## src/rtl/stage_wb_pkg.sv

```systemverilog
// rtl/stage_wb_pkg.sv - shared widths and write-back source select for the WB stage
package stage_wb_pkg;

  localparam int WORD_SIZE = 16;
  localparam int RF_ADDR_W = 2;
  localparam int CNT_W     = 16;

  // Write-back value source, shared with the control unit.
  typedef enum logic [1:0] {
    WB_SRC_ALU = 2'd0,
    WB_SRC_MEM = 2'd1,
    WB_SRC_PC  = 2'd2
  } wb_src_e;

  // The link address wins over load data, which wins over the ALU result.
  function automatic wb_src_e wb_src_sel(input logic pc_to_reg, input logic mem_to_reg);
    if (pc_to_reg) begin
      return WB_SRC_PC;
    end else if (mem_to_reg) begin
      return WB_SRC_MEM;
    end
    return WB_SRC_ALU;
  endfunction

endpackage

```

## src/rtl/stage_wb_mem_wb_reg.sv

```systemverilog
// rtl/stage_wb_mem_wb_reg.sv - MEM/WB pipeline register with bubble insertion
module mem_wb_reg
  import stage_wb_pkg::*;
#(
  parameter int W = WORD_SIZE,
  parameter int A = RF_ADDR_W
) (
  input  logic         clk,
  input  logic         reset,
  input  logic         in_valid,
  input  logic         in_stall,
  input  logic         in_block,
  input  logic         in_rf_write,
  input  logic         in_mem_to_reg,
  input  logic         in_pc_to_reg,
  input  logic         in_halt,
  input  logic         in_wwd,
  input  logic [A-1:0] in_dest,
  input  logic [W-1:0] in_alu_result,
  input  logic [W-1:0] in_mem_data,
  input  logic [W-1:0] in_pc_plus1,
  output logic         wb_valid,
  output logic         wb_rf_write,
  output logic         wb_mem_to_reg,
  output logic         wb_pc_to_reg,
  output logic         wb_halt,
  output logic         wb_wwd,
  output logic [A-1:0] wb_dest,
  output logic [W-1:0] wb_alu,
  output logic [W-1:0] wb_mem,
  output logic [W-1:0] wb_pc1
);

  logic         valid_q, rf_write_q, mem_to_reg_q, pc_to_reg_q, halt_q, wwd_q;
  logic [A-1:0] dest_q;
  logic [W-1:0] alu_q, mem_q, pc1_q;
  logic         valid_d;

  // A stalled or blocked slot becomes a bubble; payload is captured regardless.
  assign valid_d = in_valid & ~in_stall & ~in_block;

  // Pipeline register; payload is only meaningful while valid_q is set.
  always_ff @(posedge clk or posedge reset) begin
    if (reset) begin
      valid_q      <= 1'b0;
      rf_write_q   <= 1'b0;
      mem_to_reg_q <= 1'b0;
      pc_to_reg_q  <= 1'b0;
      halt_q       <= 1'b0;
      wwd_q        <= 1'b0;
      dest_q       <= '0;
      alu_q        <= '0;
      mem_q        <= '0;
      pc1_q        <= '0;
    end else begin
      valid_q      <= valid_d;
      rf_write_q   <= in_rf_write;
      mem_to_reg_q <= in_mem_to_reg;
      pc_to_reg_q  <= in_pc_to_reg;
      halt_q       <= in_halt;
      wwd_q        <= in_wwd;
      dest_q       <= in_dest;
      alu_q        <= in_alu_result;
      mem_q        <= in_mem_data;
      pc1_q        <= in_pc_plus1;
    end
  end

  assign wb_valid      = valid_q;
  assign wb_rf_write   = rf_write_q;
  assign wb_mem_to_reg = mem_to_reg_q;
  assign wb_pc_to_reg  = pc_to_reg_q;
  assign wb_halt       = halt_q;
  assign wb_wwd        = wwd_q;
  assign wb_dest       = dest_q;
  assign wb_alu        = alu_q;
  assign wb_mem        = mem_q;
  assign wb_pc1        = pc1_q;

endmodule

```

## src/rtl/stage_wb.sv

```systemverilog
// rtl/stage_wb.sv - write-back stage: register-file write port, retire count, WWD and halt
module stage_wb
  import stage_wb_pkg::*;
#(
  parameter int WORD_SIZE = stage_wb_pkg::WORD_SIZE,
  parameter int RF_ADDR_W = stage_wb_pkg::RF_ADDR_W,
  parameter int CNT_W     = stage_wb_pkg::CNT_W
) (
  input  logic                 clk,
  input  logic                 reset,
  input  logic                 in_valid,
  input  logic                 in_stall,
  input  logic                 in_rf_write,
  input  logic                 in_mem_to_reg,
  input  logic                 in_pc_to_reg,
  input  logic                 in_halt,
  input  logic                 in_wwd,
  input  logic [RF_ADDR_W-1:0] in_dest,
  input  logic [WORD_SIZE-1:0] in_alu_result,
  input  logic [WORD_SIZE-1:0] in_mem_data,
  input  logic [WORD_SIZE-1:0] in_pc_plus1,
  output logic                 rf_write,
  output logic [RF_ADDR_W-1:0] rf_addr3,
  output logic [WORD_SIZE-1:0] rf_data3,
  output logic [CNT_W-1:0]     num_inst,
  output logic [WORD_SIZE-1:0] output_port,
  output logic                 is_halted
);

  logic                 wb_valid, wb_rf_write, wb_mem_to_reg, wb_pc_to_reg, wb_halt, wb_wwd;
  logic [RF_ADDR_W-1:0] wb_dest;
  logic [WORD_SIZE-1:0] wb_alu, wb_mem, wb_pc1;
  logic                 retire, block;

  logic [CNT_W-1:0]     num_inst_q, num_inst_d;
  logic [WORD_SIZE-1:0] output_port_q, output_port_d;
  logic                 is_halted_q, is_halted_d;

  // Nothing new enters once halted, nor on the edge the HLT itself retires.
  assign block  = is_halted_q | (wb_valid & wb_halt);
  assign retire = wb_valid;

  mem_wb_reg #(
    .W(WORD_SIZE),
    .A(RF_ADDR_W)
  ) u_mem_wb_reg (
    .clk          (clk),
    .reset        (reset),
    .in_valid     (in_valid),
    .in_stall     (in_stall),
    .in_block     (block),
    .in_rf_write  (in_rf_write),
    .in_mem_to_reg(in_mem_to_reg),
    .in_pc_to_reg (in_pc_to_reg),
    .in_halt      (in_halt),
    .in_wwd       (in_wwd),
    .in_dest      (in_dest),
    .in_alu_result(in_alu_result),
    .in_mem_data  (in_mem_data),
    .in_pc_plus1  (in_pc_plus1),
    .wb_valid     (wb_valid),
    .wb_rf_write  (wb_rf_write),
    .wb_mem_to_reg(wb_mem_to_reg),
    .wb_pc_to_reg (wb_pc_to_reg),
    .wb_halt      (wb_halt),
    .wb_wwd       (wb_wwd),
    .wb_dest      (wb_dest),
    .wb_alu       (wb_alu),
    .wb_mem       (wb_mem),
    .wb_pc1       (wb_pc1)
  );

  // Write port is driven purely from registered fields, so it is stable all cycle.
  always_comb begin
    rf_write = wb_valid & wb_rf_write;
    rf_addr3 = wb_dest;
    rf_data3 = wb_alu;
    case (wb_src_sel(wb_pc_to_reg, wb_mem_to_reg))
      WB_SRC_PC:  rf_data3 = wb_pc1;
      WB_SRC_MEM: rf_data3 = wb_mem;
      default:    rf_data3 = wb_alu;
    endcase
  end

  // Retire bookkeeping: count, WWD capture, sticky halt.
  always_comb begin
    num_inst_d    = num_inst_q;
    output_port_d = output_port_q;
    is_halted_d   = is_halted_q;
    if (retire) begin
      num_inst_d = num_inst_q + {{(CNT_W-1){1'b0}}, 1'b1};
      if (wb_wwd) begin
        output_port_d = wb_alu;
      end
      if (wb_halt) begin
        is_halted_d = 1'b1;
      end
    end
  end

  // Retire state registers.
  always_ff @(posedge clk or posedge reset) begin
    if (reset) begin
      num_inst_q    <= '0;
      output_port_q <= '0;
      is_halted_q   <= 1'b0;
    end else begin
      num_inst_q    <= num_inst_d;
      output_port_q <= output_port_d;
      is_halted_q   <= is_halted_d;
    end
  end

  assign num_inst    = num_inst_q;
  assign output_port = output_port_q;
  assign is_halted   = is_halted_q;

endmodule
```

## config.mk

```make
export PLATFORM = asap7
export DESIGN_NAME = stage_wb
export DESIGN_NICKNAME = d
export VERILOG_FILES = /design/src/rtl/stage_wb_pkg.sv /design/src/rtl/stage_wb_mem_wb_reg.sv /design/src/rtl/stage_wb.sv
export SDC_FILE = /design/constraint.sdc
export NUM_CORES = 1
export LEC_CHECK = 0
export BUFFER_PORTS_ARGS = -buffer_cell BUFx2_ASAP7_75t_R
export CORE_MARGIN = 1
export CORE_UTILIZATION = 53
export CORNER = BC
export DETAILED_ROUTE_END_ITERATION = 12
export PLACE_DENSITY_LB_ADDON = 0.15
export SLEW_MARGIN = 25
export SYNTH_ARGS = -nofsm -noshare
export SYNTH_HDL_FRONTEND = slang
export SYNTH_SLANG_ARGS = --single-unit
```

## constraint.sdc

```tcl
# times in ps, capacitances in fF
create_clock -name clk -period 275 [get_ports clk]
set_input_delay 13.75 -clock clk [delete_from_list [all_inputs] [get_ports clk]]
set_output_delay 13.75 -clock clk [all_outputs]
set_load 2 [all_outputs]
```

# After elaboration in Yosys (flattened, before gate mapping)
# Index checks and enable logic that the tools add are counted.
[op_classes] addsub=1 reduce_logical=2 n_eq_ne=2 mux=6 bitwise_logic=7
[ops] cell="16-bit one-hot mux with 2 select lines" n=1
[ops] cell="16-bit by 1-bit adder with 16-bit output, second input constant" n=1
[ops] cell="2-bit 2-to-1 mux" n=3
[ops] cell="1-bit bitwise AND" n=4
[ops] cell="2-bit AND reduction" n=2
[ops] cell="2-bit by 1-bit == test with 1-bit output, second input constant" n=1
[ops] cell="2-bit == test, second input constant" n=1
[ops] cell="1-bit 2-to-1 mux" n=2
[ops] cell="1-bit inverter" n=2
[ops] cell="1-bit OR" n=1
[word_totals] in_bits=59 output_inout_bits=52 ff_bits=89 wordCells=31

# Longest topological paths before layout
# Gate-level depths: netlist of run 1.
[logic_depth] word_depth=5 mapped_depth=6 depth_no_buf=4

# By module
# Synthesis of run 1 repeated with hierarchy kept, for this count alone.
[unflattened] hier_cells=349 hier_area_um2=53.421
[by_module_without_submodules] module="stage_wb" instances=1 seq_area_each_um2=12.510 area_per_inst_um2=29.452 cells_per_inst=232
[by_module_without_submodules] module="mem_wb_reg" instances=1 seq_area_each_um2=21.228 area_per_inst_um2=23.970 cells_per_inst=117

# Worst setup path after synthesis of run 1
# OpenSTA, ideal clock, no wires.
[synth_timing] path_kind="flip-flop to flip-flop" startpoint="register u_mem_wb_reg.valid_q, in the netlist u_mem_wb_reg.wb_valid" endpoint="register num_inst_q[15], in the netlist num_inst[15]" path_slack_ps=78.2 period_less_slack_ps=196.8 stages_incl_launch_ff=7 arrival_ps=181.5 n_path_buf=2 path_cell_list="DFFASRHQNx1 > BUFx6f > OR4x1 > OR4x1 > BUFx6f > OR5x1 > XNOR2x1"
[synth_lines] element="start, declared" line="stage_wb_mem_wb_reg.sv:34" rtl="logic valid_q, rf_write_q, mem_to_reg_q, pc_to_reg_q, halt_q, wwd_q;"
[synth_lines] element="start signal, assigned" line="stage_wb_mem_wb_reg.sv:56" rtl="valid_q <= valid_d;"
[synth_lines] element="end signal, assigned" line="stage_wb.sv:108" rtl="num_inst_q <= num_inst_d;"
[synth_lines] element="end, declared" line="stage_wb.sv:35" rtl="logic [CNT_W-1:0] num_inst_q, num_inst_d;"

# Worst setup path after layout of run 1
[layout_timing] startpoint="register u_mem_wb_reg.mem_to_reg_q, in the netlist u_mem_wb_reg.wb_mem_to_reg" endpoint="output port rf_data3[11]"
[layout_via] elab_chain_len=5
[layout_rtl] element="start, declared" line="stage_wb_mem_wb_reg.sv:34"
[layout_rtl] element="start signal, assigned" line="stage_wb_mem_wb_reg.sv:58" rtl="mem_to_reg_q <= in_mem_to_reg;"
[layout_rtl] element="1-bit 2-to-1 mux *" line="stage_wb_pkg.sv:19" rtl="end else if (mem_to_reg) begin"
[layout_rtl] element="1-bit 2-to-1 mux *" line="stage_wb_pkg.sv:17" rtl="if (pc_to_reg) begin"
[layout_rtl] element="2-bit 2-to-1 mux *" line="stage_wb_pkg.sv:22" rtl="return WB_SRC_ALU;"
[layout_rtl] element="2-bit by 1-bit == test with 1-bit output or 2-bit == test (tied branches)" line="stage_wb.sv:78" rtl="case (wb_src_sel(wb_pc_to_reg, wb_mem_to_reg))"
[layout_rtl] element="16-bit one-hot mux with 2 select lines *" line="stage_wb.sv:78"
[layout_rtl] element="end, declared" line="stage_wb.sv:24" rtl="output logic [WORD_SIZE-1:0] rf_data3,"
# Every way passes the cells marked *; elsewhere a longest branch is shown, timed or not.

==> results of run 1 <==
-- metrics by stage --
step           instances  utilization, %  setup slack (ps)  area, um2
6_report             792            88.9              27.3       81.7
2_1_floorplan        375               -              78.2       54.2
3_3_place_gp         549            69.5              67.9       63.8
4_1_cts              680            80.0              32.3       73.5
5_1_grt              792            88.9              20.9       81.7
3_5_place_dp         549            69.5              63.6       63.8
-- cell type report --
cell class | count | area, um2 | area share, %
repair buffers | 342 | 25.1 | 30.7
inverters | 53 | 2.33 | 2.86
flip-flops and latches | 89 | 33.7 | 41.3
clock buffers | 12 | 0.977 | 1.20
clock inverters | 4 | 0.335 | 0.411
tie cells | 89 | 3.89 | 4.77
multi-input cells | 133 | 13.3 | 16.3
well taps | 70 | 2.04 | 2.50
-- power by group through the flow --
stage	Combinational [mW]	Clock (mW)	Sequential, mW
2_1_floorplan	0.181	0	0.526
3_3_place_gp	0.276	0	0.526
3_5_place_dp	0.278	0	0.528
4_1_cts	0.315	0.243	0.516
5_1_grt	0.375	0.265	0.523
6_report	0.360	0.253	0.519
-- per-layer routing --
metal | vias to the layer above | share of wire (%)
M1 | 1639 | -
M2 | 2413 | 26
M3 | 467 | 55
M4 | 94 | 12
M5 | 0 | 6.2
M6 | 0 | 0
M7 | - | 0
-- cells by family after synthesis --
family | synth area share (%)
DFF | 67.0
xor gates and xnor gates | 3.59
AOI/OAI and AO/OA | 10.7
other | 0.0869
buffers and inverters | 6.49
and+or+nand+nor | 12.2
-- Yosys cell counts --
master / n
AND2x2: 5
AO21x1: 16
BUFx2: 9
BUFx6f: 2
DFFASRHQNx1: 89
INVx1: 53
NAND2x1: 32
NOR2x1: 18
NOR3x1: 1
OA21x2: 32
OAI21x1: 6
OR3x1: 6
OR4x1: 5
OR5x1: 1
TIEHIx1: 1
XNOR2x1: 3
XNOR2x2: 7
XOR2x2: 1
-- path summary, 6_finish.rpt --
| check | startpoint | endpoint | slack [ps] | cells past startpoint |
|---|---|---|---|---|
| hold reg to reg | u_mem_wb_reg.wb_halt | is_halted | 39 | 1 |
| setup reg to reg | num_inst[1] | num_inst[13] | 48 | 4 |
| max in group asynchronous | reset | num_inst[2] | 170 | 5 |
| min in group asynchronous | reset | u_mem_wb_reg.wb_pc1[3] | 7 | 4 |
| setup / recovery | u_mem_wb_reg.wb_mem_to_reg | rf_data3[11] | 27 | 5 |
| hold / removal | in_stall | u_mem_wb_reg.wb_valid | 3 | 5 |
-- tightest hold or removal path, cell delays in order --
cell and delay [ps]:
BUFx2 10, BUFx2 11, BUFx2 12, NOR3x1 8
BUFx2 13
==> reports/qor.yml, run 1 <==
grt_max_degree: 54
critical_path_class: "reg -> out"
rows: 35
leakagePower_nw: 37.1
die_x_um: 11.7
die_y_um: 11.7
start_util_pct: 54.8
p_int_mw: 0.754
clockPowerShare_pct: 22.4
nets: 776
cp-start-kind: "flip-flop"
diodes: 0
h-tree-depth: 3
maxSlewViolCount: 0
routabilityCongestion: 0.564
yosys-top-cells-area: "DFFASRHQNx1 67%, OA21x2 6.5%, NAND2x1 5.6%"
irDropWorstVdd_v: 0.00594
cts_hold_buf: 115
yosysTopAreaCell: "DFFASRHQNx1"
ant_nets: 0
max_slew_margin_pct: 59.7
numCtsBuffers: 9
vias: 4613
postCtsSetupBuffers: 0
grt_util_m3_pct: 19.1
p_sw_share_pct: 33.4
cts_resized: 0
ys_seq_elements: 89
critPathMaxStageDelay_ps: 69
finalSetupViolCount: 0
totalWireLength_um: 1510
clockBufferDepth: 2
critPathArrivalTime_ps: 234
status: "complete, no violations"
busiest_layer: "M3"
worstMarginPinSlew_ps: 129
cts_tree: "done"
whs_ps: 2.82
clk_pin_slew_ps: 34
yosys_warnings: 1
period_share_pct: 90.1
fill_cells: 278
fmax_ghz: 4.04
power.total_mw: 1.13
yosys.area.top_type_share_pct: 67.0
post-dp-hpwl_um: 685
yosysSeqAreaShare_pct: 67.0
cap_violations: 0
io_pins: 111
powerDensity_nw_per_um2: 13900
synth_area_um2: 50.3
hold_viol: 0
viasPerCell: 5.82
use_m4_pct: 3.45
placeableCoreArea_um2: 91.9
drt-initial-drc-count: 94
required_ps: 261
overflow: 0
cp_top_family: "flip-flops"
post-route-drc-count: 0
syn_inst: 287
p_switching_mw: 0.378
syn2layout_area_growth_pct: 62.2
hold_class: "in -> reg"
routedWlPerCell_um: 1.90
grt_use_m2_pct: 18.7
mostFrequentLayoutCells: "348 x BUFx2, 89 x DFFASRHQNx1, 89 x TIEHIx1"
pwr-share-comb_pct: 31.8
clock_latency_ps: 50
p_seq_share_pct: 45.9
setup_tns_ps: 0
grt_pass1_wl_um: 1640
drt-m2-wl_um: 398
critical-path-slowest-cell: "DFFASRHQNx1"
rsz0062_at_grt: "no"
portBuffers: 110
track_usage_pct: 9.33
dieArea_um2: 138
synth_cell_type_count: 18
cp-end-kind: "primary output"
final_common_cell: "BUFx2"
drtPass1Iterations: 4
path_max_fanout: 24
crit_buf_inv: 2
crit_chain: "BUFx3 > NAND2x1 > OA21x2 > AO21x1 > BUFx2"
grt_pass1_vias: 3758
root_buffer: "BUFx2"
clock_skew_ps: 6.18
clock-sinks: 89
wl_m3_um: 824
period_minus_slack_ps: 248
wl_m4_um: 187
avgSynthCellArea_um2: 0.175
drive_above_1_share_pct: 56.0
(Power assumes the default switching activity.)
==> run 2: changes to the inputs <==
--- a/config.mk
+++ b/config.mk
@@ -14,4 +14,6 @@
 export SLEW_MARGIN = 25
 export SYNTH_ARGS = -nofsm -noshare
 export SYNTH_HDL_FRONTEND = slang
+export SYNTH_HIERARCHICAL = 1
+export SYNTH_MINIMUM_KEEP_SIZE = 0
 export SYNTH_SLANG_ARGS = --single-unit
==> run 2 against run 1 <==
  * Register-to-register slack better by 26 ps
  * Critical endpoint is now rf_data3[14]
  * Critical path type unchanged
  * Sequential power up 2%
  * The flow now finishes with violations (setup timing)
  * Clock power about the same
  * Via count up 7.6%
  * Final area up 3.8%
  * Non-clock buffer count down 2
  * Largest cell class unchanged
  * Die area up 5.1%
  * Sequential share of layout area down 1.5 points
  * Setup slack worse by 28 ps
==> reports/qor.yml, run 2 <==
crit_chain: "INVx1 > BUFx3 > NAND2x1 > OA21x2 > NOR2x1 > AO21x1 > BUFx2"
totalWireLength_um: 1660  # +10%
ant_nets: 0  # unchanged
wl_m4_um: 257  # +37%
vias: 4964  # +7.6%
finalSetupViolCount: 3  # +3
cp-start-kind: "flip-flop"
cp-end-kind: "primary output"
ff_latch_area_um2: 33.7  # unchanged
nets: 836  # +7.7%
routabilityCongestion: 0.532  # -5.8%
critical-path-slowest-cell: "DFFASRHQNx1"
leakagePower_nw: 38.7  # +4.2%
yosysTopAreaCell: "DFFASRHQNx1"
drtPass1Iterations: 4  # unchanged
wl_m3_um: 866  # +5.1%
period_minus_slack_ps: 276  # +28.5 ps
worstMarginPinSlew_ps: 197  # +68.3 ps
placeableCoreArea_um2: 97.1  # +5.7%
design_area_um2: 84.8  # +3.8%
clock-sinks: 89  # unchanged
r2r_cells: 4  # unchanged
ys_seq_elements: 89  # unchanged
critical_path_class: "reg -> out"
mostFrequentLayoutCells: "347 x BUFx2, 109 x INVx1, 89 x DFFASRHQNx1, 89 x TIEHIx1"
synthTopCellsByCount: "109 x INVx1, 89 x DFFASRHQNx1, 33 x NAND2x1, 33 x OA21x2"
overflow: 0  # unchanged
yosys-top-cells-area: "DFFASRHQNx1 63%, INVx1 8.9%, OA21x2 6.3%"
clk_pin_slew_ps: 34  # about the same
path_max_fanout: 20  # -17%
syn_inst: 349  # +22%
violations: "setup timing"
grt_pass1_wl_um: 1860  # +13%
portBuffers: 110  # unchanged
track_usage_pct: 9.81  # +0.48 points
die_x_um: 12.0  # +2.5%
final_common_cell: "BUFx2"
root_buffer: "BUFx2"
yosys_most_used_dff: "DFFASRHQNx1"
drive_above_1_share_pct: 51.9  # -4.0 points
viasPerCell: 5.81  # -0.20%
dieArea_um2: 145  # +5.1%
fmax_ghz: 3.62  # -10%
maxSlewViolCount: 0  # unchanged
yosysMostFrequentCell: "INVx1"
routedWlPerCell_um: 1.94  # +2.2%
rows: 36  # +2.9%
cap_violations: 0  # unchanged
h-tree-depth: 3  # unchanged
critPathArrivalTime_ps: 262  # +28 ps
period_share_pct: 100  # +10 points
powerDensity_nw_per_um2: 13900  # about the same
grt_max_degree: 38  # -30%
die_y_um: 12.0  # +2.5%
yosys.area.top_type_share_pct: 63.2  # -3.9 points
drt-initial-drc-count: 126  # +34%
grt_pass1_vias: 3990  # +6.2%
critPathMaxStageDelay_ps: 46  # -22 ps
io_pins: 111  # unchanged
synth_area_um2: 53.4  # +6.1%
postCtsSetupBuffers: 0  # unchanged
clock_latency_ps: 50  # about the same
required_ps: 261  # about the same
clockBufferDepth: 2  # unchanged
max_slew_margin_pct: 38.3  # -21 points
syn2layout_area_growth_pct: 58.8
post-route-drc-count: 0  # unchanged
place_ws_ps: 75.1  # +11.5 ps
hold_viol: 0  # unchanged
irDropWorstVdd_v: 0.00669  # +13%
post-dp-hpwl_um: 678  # -1.0%
drt-m2-wl_um: 455  # +14%
synth_cell_type_count: 20  # +2
diodes: 0  # unchanged
yosys_warnings: 33  # +32
async_flop_share_pct: 100  # unchanged
worst_slack_ps: -1.22  # -28.5 ps
multiInputGateArea_um2: 14.0  # +5.6%
avgSynthCellArea_um2: 0.153  # -13%
numCtsBuffers: 9  # unchanged
status: "finished with violations"
cts_tree: "done"
clock_skew_ps: 5.95  # -0.234 ps
hold_class: "in -> async"
start_util_pct: 55.0  # +0.20 points
dpl_cell_area_um2: 67.0  # +5.0%
fill_cells: 325  # +17%
yosysSeqAreaShare_pct: 63.2  # -3.9 points
==> run 2: cell types whose count changed in the layout (fill, tap and decap cells not counted), moves of 2 or more <==
cell and change:
OR4x2 +2, OR5x1 +3, AND2x2 -4, OR2x2 +3, OAI21x1 -6, XNOR2x1 +4
INVx4 +2, INVx1 +57, OR3x1 -2, AO21x1 +2
==> run 2: path summary, 6_finish.rpt <==
path / from / to / slack, ps
worst max-delay path: u_mem_wb_reg/wb_mem_to_reg / rf_data3[14] / -1
worst min-delay path: reset / u_mem_wb_reg/wb_valid / 0.7
worst max register to register: u_mem_wb_reg/wb_valid / output_port[1] / 74
worst min register to register: num_inst[15] / num_inst[15] / 42
max in group asynchronous: reset / u_mem_wb_reg/wb_alu[11] / 186
min in group clk: in_pc_plus1[6] / u_mem_wb_reg/wb_pc1[6] / 5
==> run 2: per-stage QoR <==
stage | util (%) | TNS (ps) | instances | hold WS, ps | total power [mW]
finish | 87.3 | -2.36 | 854 | 0.748 | 1.18
global route | 87.3 | -12.8 | 854 | 3.26 | 1.20
CTS | 79.8 | 0 | 754 | -16.6 | 1.12
detailed placement | 69.0 | 0 | 612 | 14.9 | 0.847
global placement | 69.0 | 0 | 612 | 14.8 | 0.844
floorplan | - | 0 | 436 | 3.78 | 0.744
==> run 2: layout make-up <==
cell class | instances | area share [%]
sequential | 89 | 39.8
timing repair buffer | 340 | 29.4
multi-input combinational | 138 | 16.6
inverter | 110 | 5.69
tie | 89 | 4.59
tap | 72 | 2.48
clock buffer | 12 | 1.15
clock inverter | 4 | 0.395
==> run 2: routing by layer <==
layer / global-route usage (%) / part of all wire (%)
M2: 20.5 / 27
M3: 20.2 / 52
M4: 3.56 / 15
M5: 4.12 / 4.8
M6: 0 / 0
M7: 0 / 0
==> run 2: cell families (layout without fill, tap and decap cells) <==
family                    count (synthesis)  count (layout)  synth area share, %
AOI/OAI and AO/OA                        51              51                 9.25
other                                     2              89                0.164
and+or+nand+nor                          72              72                 12.3
DFF                                      89              89                 63.2
xor gates and xnor gates                 15              15                 4.69
buffers and inverters                   120             466                 10.4
==> run 2: critical path, delay by kind of cell, from the launching register on <==
kind,cells,cell delay (ps)
AOI/OAI and AO/OA,2,38
buffers and inverters,3,92
DFF,1,46
and+or+nand+nor,2,29
==> run 2: what timing repair did <==
| action | in CTS | in global routing |
|---|---|---|
| hold buffers | 126 | 100 |
| hold endpoints to repair | 75 | 50 |
| resized for setup | 0 | 0 |
==> run 2: where the power goes <==
part	leakage, nW	internal, mW	total [mW]	switching [mW]
Sequential	10.4	0.479	0.528	0.0490
Clock	0.875	0.0791	0.253	0.174
Combinational	27.4	0.215	0.395	0.181
==> run 3: changes to the inputs <==
==> constraint.sdc (replaced) <==
# times in ps, capacitances in fF
create_clock -name clk -period 275 [get_ports clk]
set_input_delay 55 -clock clk [delete_from_list [all_inputs] [get_ports clk]]
set_output_delay 55 -clock clk [all_outputs]
set_load 2 [all_outputs]
==> run 3 against run 2 <==
  * The flow now finishes without violations
  * Hold slack better by 2.4 ps
  * Critical path depth unchanged
  * Via count is 30% lower
  * Die area stayed put
  * Clock power about the same
  * Setup slack better by 11 ps
  * Maximum frequency rose by 4.3%
  * Routed wire length decreased by 44%
  * Global-route usage down 1.8 points
  * First-iteration DRC count down 21%
  * Final cell count down 23%
  * Largest power group unchanged
==> reports/qor.yml, run 3 (same netlist as run 2, synthesis figures left out) <==
h-tree-depth: 3  # unchanged
clock_skew_ps: 6.24  # +0.298 ps
required_ps: 220  # -41 ps
track_usage_pct: 8.04  # -1.8 points
setup_tns_ps: 0  # +2.36 ps
mostFrequentLayoutCells: "146 x BUFx2, 109 x INVx1, 89 x DFFASRHQNx1, 89 x TIEHIx1"
r2r_end: "num_inst[13]"
io_pins: 111  # unchanged
hold_class: "in -> reg"
final_core_util_pct: 72.6  # -15 points
critPathArrivalTime_ps: 210  # -53 ps
powerDensity_nw_per_um2: 15600  # +12%
clockBufferDepth: 2  # unchanged
max_slew_margin_pct: 63.9  # +26 points
ant_nets: 0  # unchanged
viasPerCell: 5.31  # -8.6%
syn2layout_area_growth_pct: 31.9
cp-start-kind: "flip-flop"
dieArea_um2: 145  # unchanged
grt_pass1_vias: 3424  # -14%
rows: 36  # unchanged
die_x_um: 12.0  # unchanged
period_share_pct: 96.3  # -4.1 points
crit_cells: 7  # unchanged
place_ws_ps: 60.1  # -15.0 ps
routedWlPerCell_um: 1.43  # -26%
start_util_pct: 55.0  # unchanged
dpl_cell_area_um2: 67.2  # +0.26%
portBuffers: 110  # unchanged
crit_chain: "INVx1 > BUFx4f > NAND2x1 > OA21x2 > NOR2x1 > AO21x1 > BUFx2"
rsz0062_at_grt: "no"
crit_end: "rf_data3[13]"
cp_top_family: "buffers and inverters"
clock_latency_ps: 49  # about the same
drt-initial-drc-count: 99  # -21%
whs_ps: 3.16  # +2.41 ps
post-route-drc-count: 0  # unchanged
critical_path_class: "reg -> out"
numCtsBuffers: 9  # unchanged
root_buffer: "BUFx2"
postCtsSetupBuffers: 0  # unchanged
cap_violations: 0  # unchanged
wl_m4_um: 106  # -59%
worstMarginPinSlew_ps: 116  # -81.8 ps
post-dp-hpwl_um: 718  # +5.9%
r2r_slack_ps: 82  # +8 ps
drtPass1Iterations: 4  # unchanged
clk_pin_slew_ps: 30  # -5 ps
grt_max_degree: 34  # -11%
reg2reg_from: "u_mem_wb_reg/wb_valid"
critPathMaxStageDelay_ps: 43  # -3 ps
r2r_cells: 5  # +1
maxSlewViolCount: 0  # unchanged
hold_viol: 0  # unchanged
die_y_um: 12.0  # unchanged
critPathLaunch: "u_mem_wb_reg/wb_mem_to_reg"
final_common_cell: "BUFx2"
cp-end-kind: "primary output"
nets: 638  # -24%
totalWireLength_um: 937  # -44%
path_max_fanout: 32  # +60%
placeableCoreArea_um2: 97.1  # unchanged
drt-m2-wl_um: 319  # -30%
drive_above_1_share_pct: 35.4  # -17 points
status: "complete, no violations"
vias: 3476  # -30%
cts_tree: "done"
routabilityCongestion: 0.540  # +1.4%
irDropWorstVdd_v: 0.00566  # -15%
fmax_ghz: 3.78  # +4.3%
grt_pass1_wl_um: 1520  # -18%
worst_slack_ps: 10.1  # +11.3 ps
diodes: 0  # unchanged
period_minus_slack_ps: 265  # -11.3 ps
design_area_um2: 70.5  # -17%
wl_m3_um: 443  # -49%
clock-sinks: 89  # unchanged
crit_buf_inv: 3  # unchanged
overflow: 0  # unchanged
finalSetupViolCount: 0  # -3
critical-path-slowest-cell: "DFFASRHQNx1"
leakagePower_nw: 30.2  # -22%
[run 3: cell types whose count changed in the layout (fill, tap and decap cells not counted), sizes merged]
| cell | before | now |
|---|---|---|
| BUF | 352 | 154 |
| INV | 114 | 112 |
[run 3: layer usage]
layer / part of all wire [%] / vias up / GRT usage [%]
M2: 34 / 1804 / 16.5
M7: 0 / - / 0
M5: 7.2 / 0 / 4.32
M6: 0 / 0 / 0
M1: - / 1370 / -
M4: 11 / 68 / 3.88
M3: 47 / 234 / 15.3
[run 3: stage by stage]
stage | std cells | total power, mW
after floorplan | 436 | 0.744
after global placement | 614 | 0.845
after detailed placement | 614 | 0.849
after CTS | 628 | 1.10
after global routing | 654 | 1.14
final | 654 | 1.10
[run 3: power breakdown]
| part | switching, mW | total, mW | leakage (nW) | internal [mW] |
|---|---|---|---|---|
| Sequential | 0.0462 | 0.524 | 10.4 | 0.478 |
| Combinational | 0.150 | 0.318 | 18.8 | 0.168 |
| Clock | 0.154 | 0.256 | 0.989 | 0.102 |
[run 3: worst reg2reg max path, stage by stage, from the launching register on]
cell and delay, ps:
DFFASRHQNx1 43, INVx1 22, INVx1 19, OR5x1 43, OR5x1 39, XNOR2x1 11
[run 3: what timing repair did]
item / in CTS / in global routing
resized for setup: 0 / 2
setup endpoints to repair: 0 / 16
hold buffers: 0 / 26
endpoints found under the hold margin: 0 / 26
[run 3: worst min-delay path by stage]
stage	slack, ps	cells after the start	startpoint	endpoint
after floorplan	45	0	in_alu_result[0]	u_mem_wb_reg/wb_alu[0]
after global placement	42	2	num_inst[15]	num_inst[15]
after detailed placement	42	2	num_inst[15]	num_inst[15]
after CTS	2	1	in_pc_plus1[3]	u_mem_wb_reg/wb_pc1[3]
after global routing	0.1	1	in_mem_data[2]	u_mem_wb_reg/wb_mem[2]
final	3	1	in_mem_data[3]	u_mem_wb_reg/wb_mem[3]
[run 3: final cells by class]
type                    count  area (um2)
tie cells                  89        3.89
flip-flops and latches     89        33.7
fillers                   557        26.6
well taps                  72        2.10
repair buffers            142        10.5
inverters                 110        4.83
clock inverters             2       0.146
multi-input cells         138        14.0
clock buffers              12        1.20
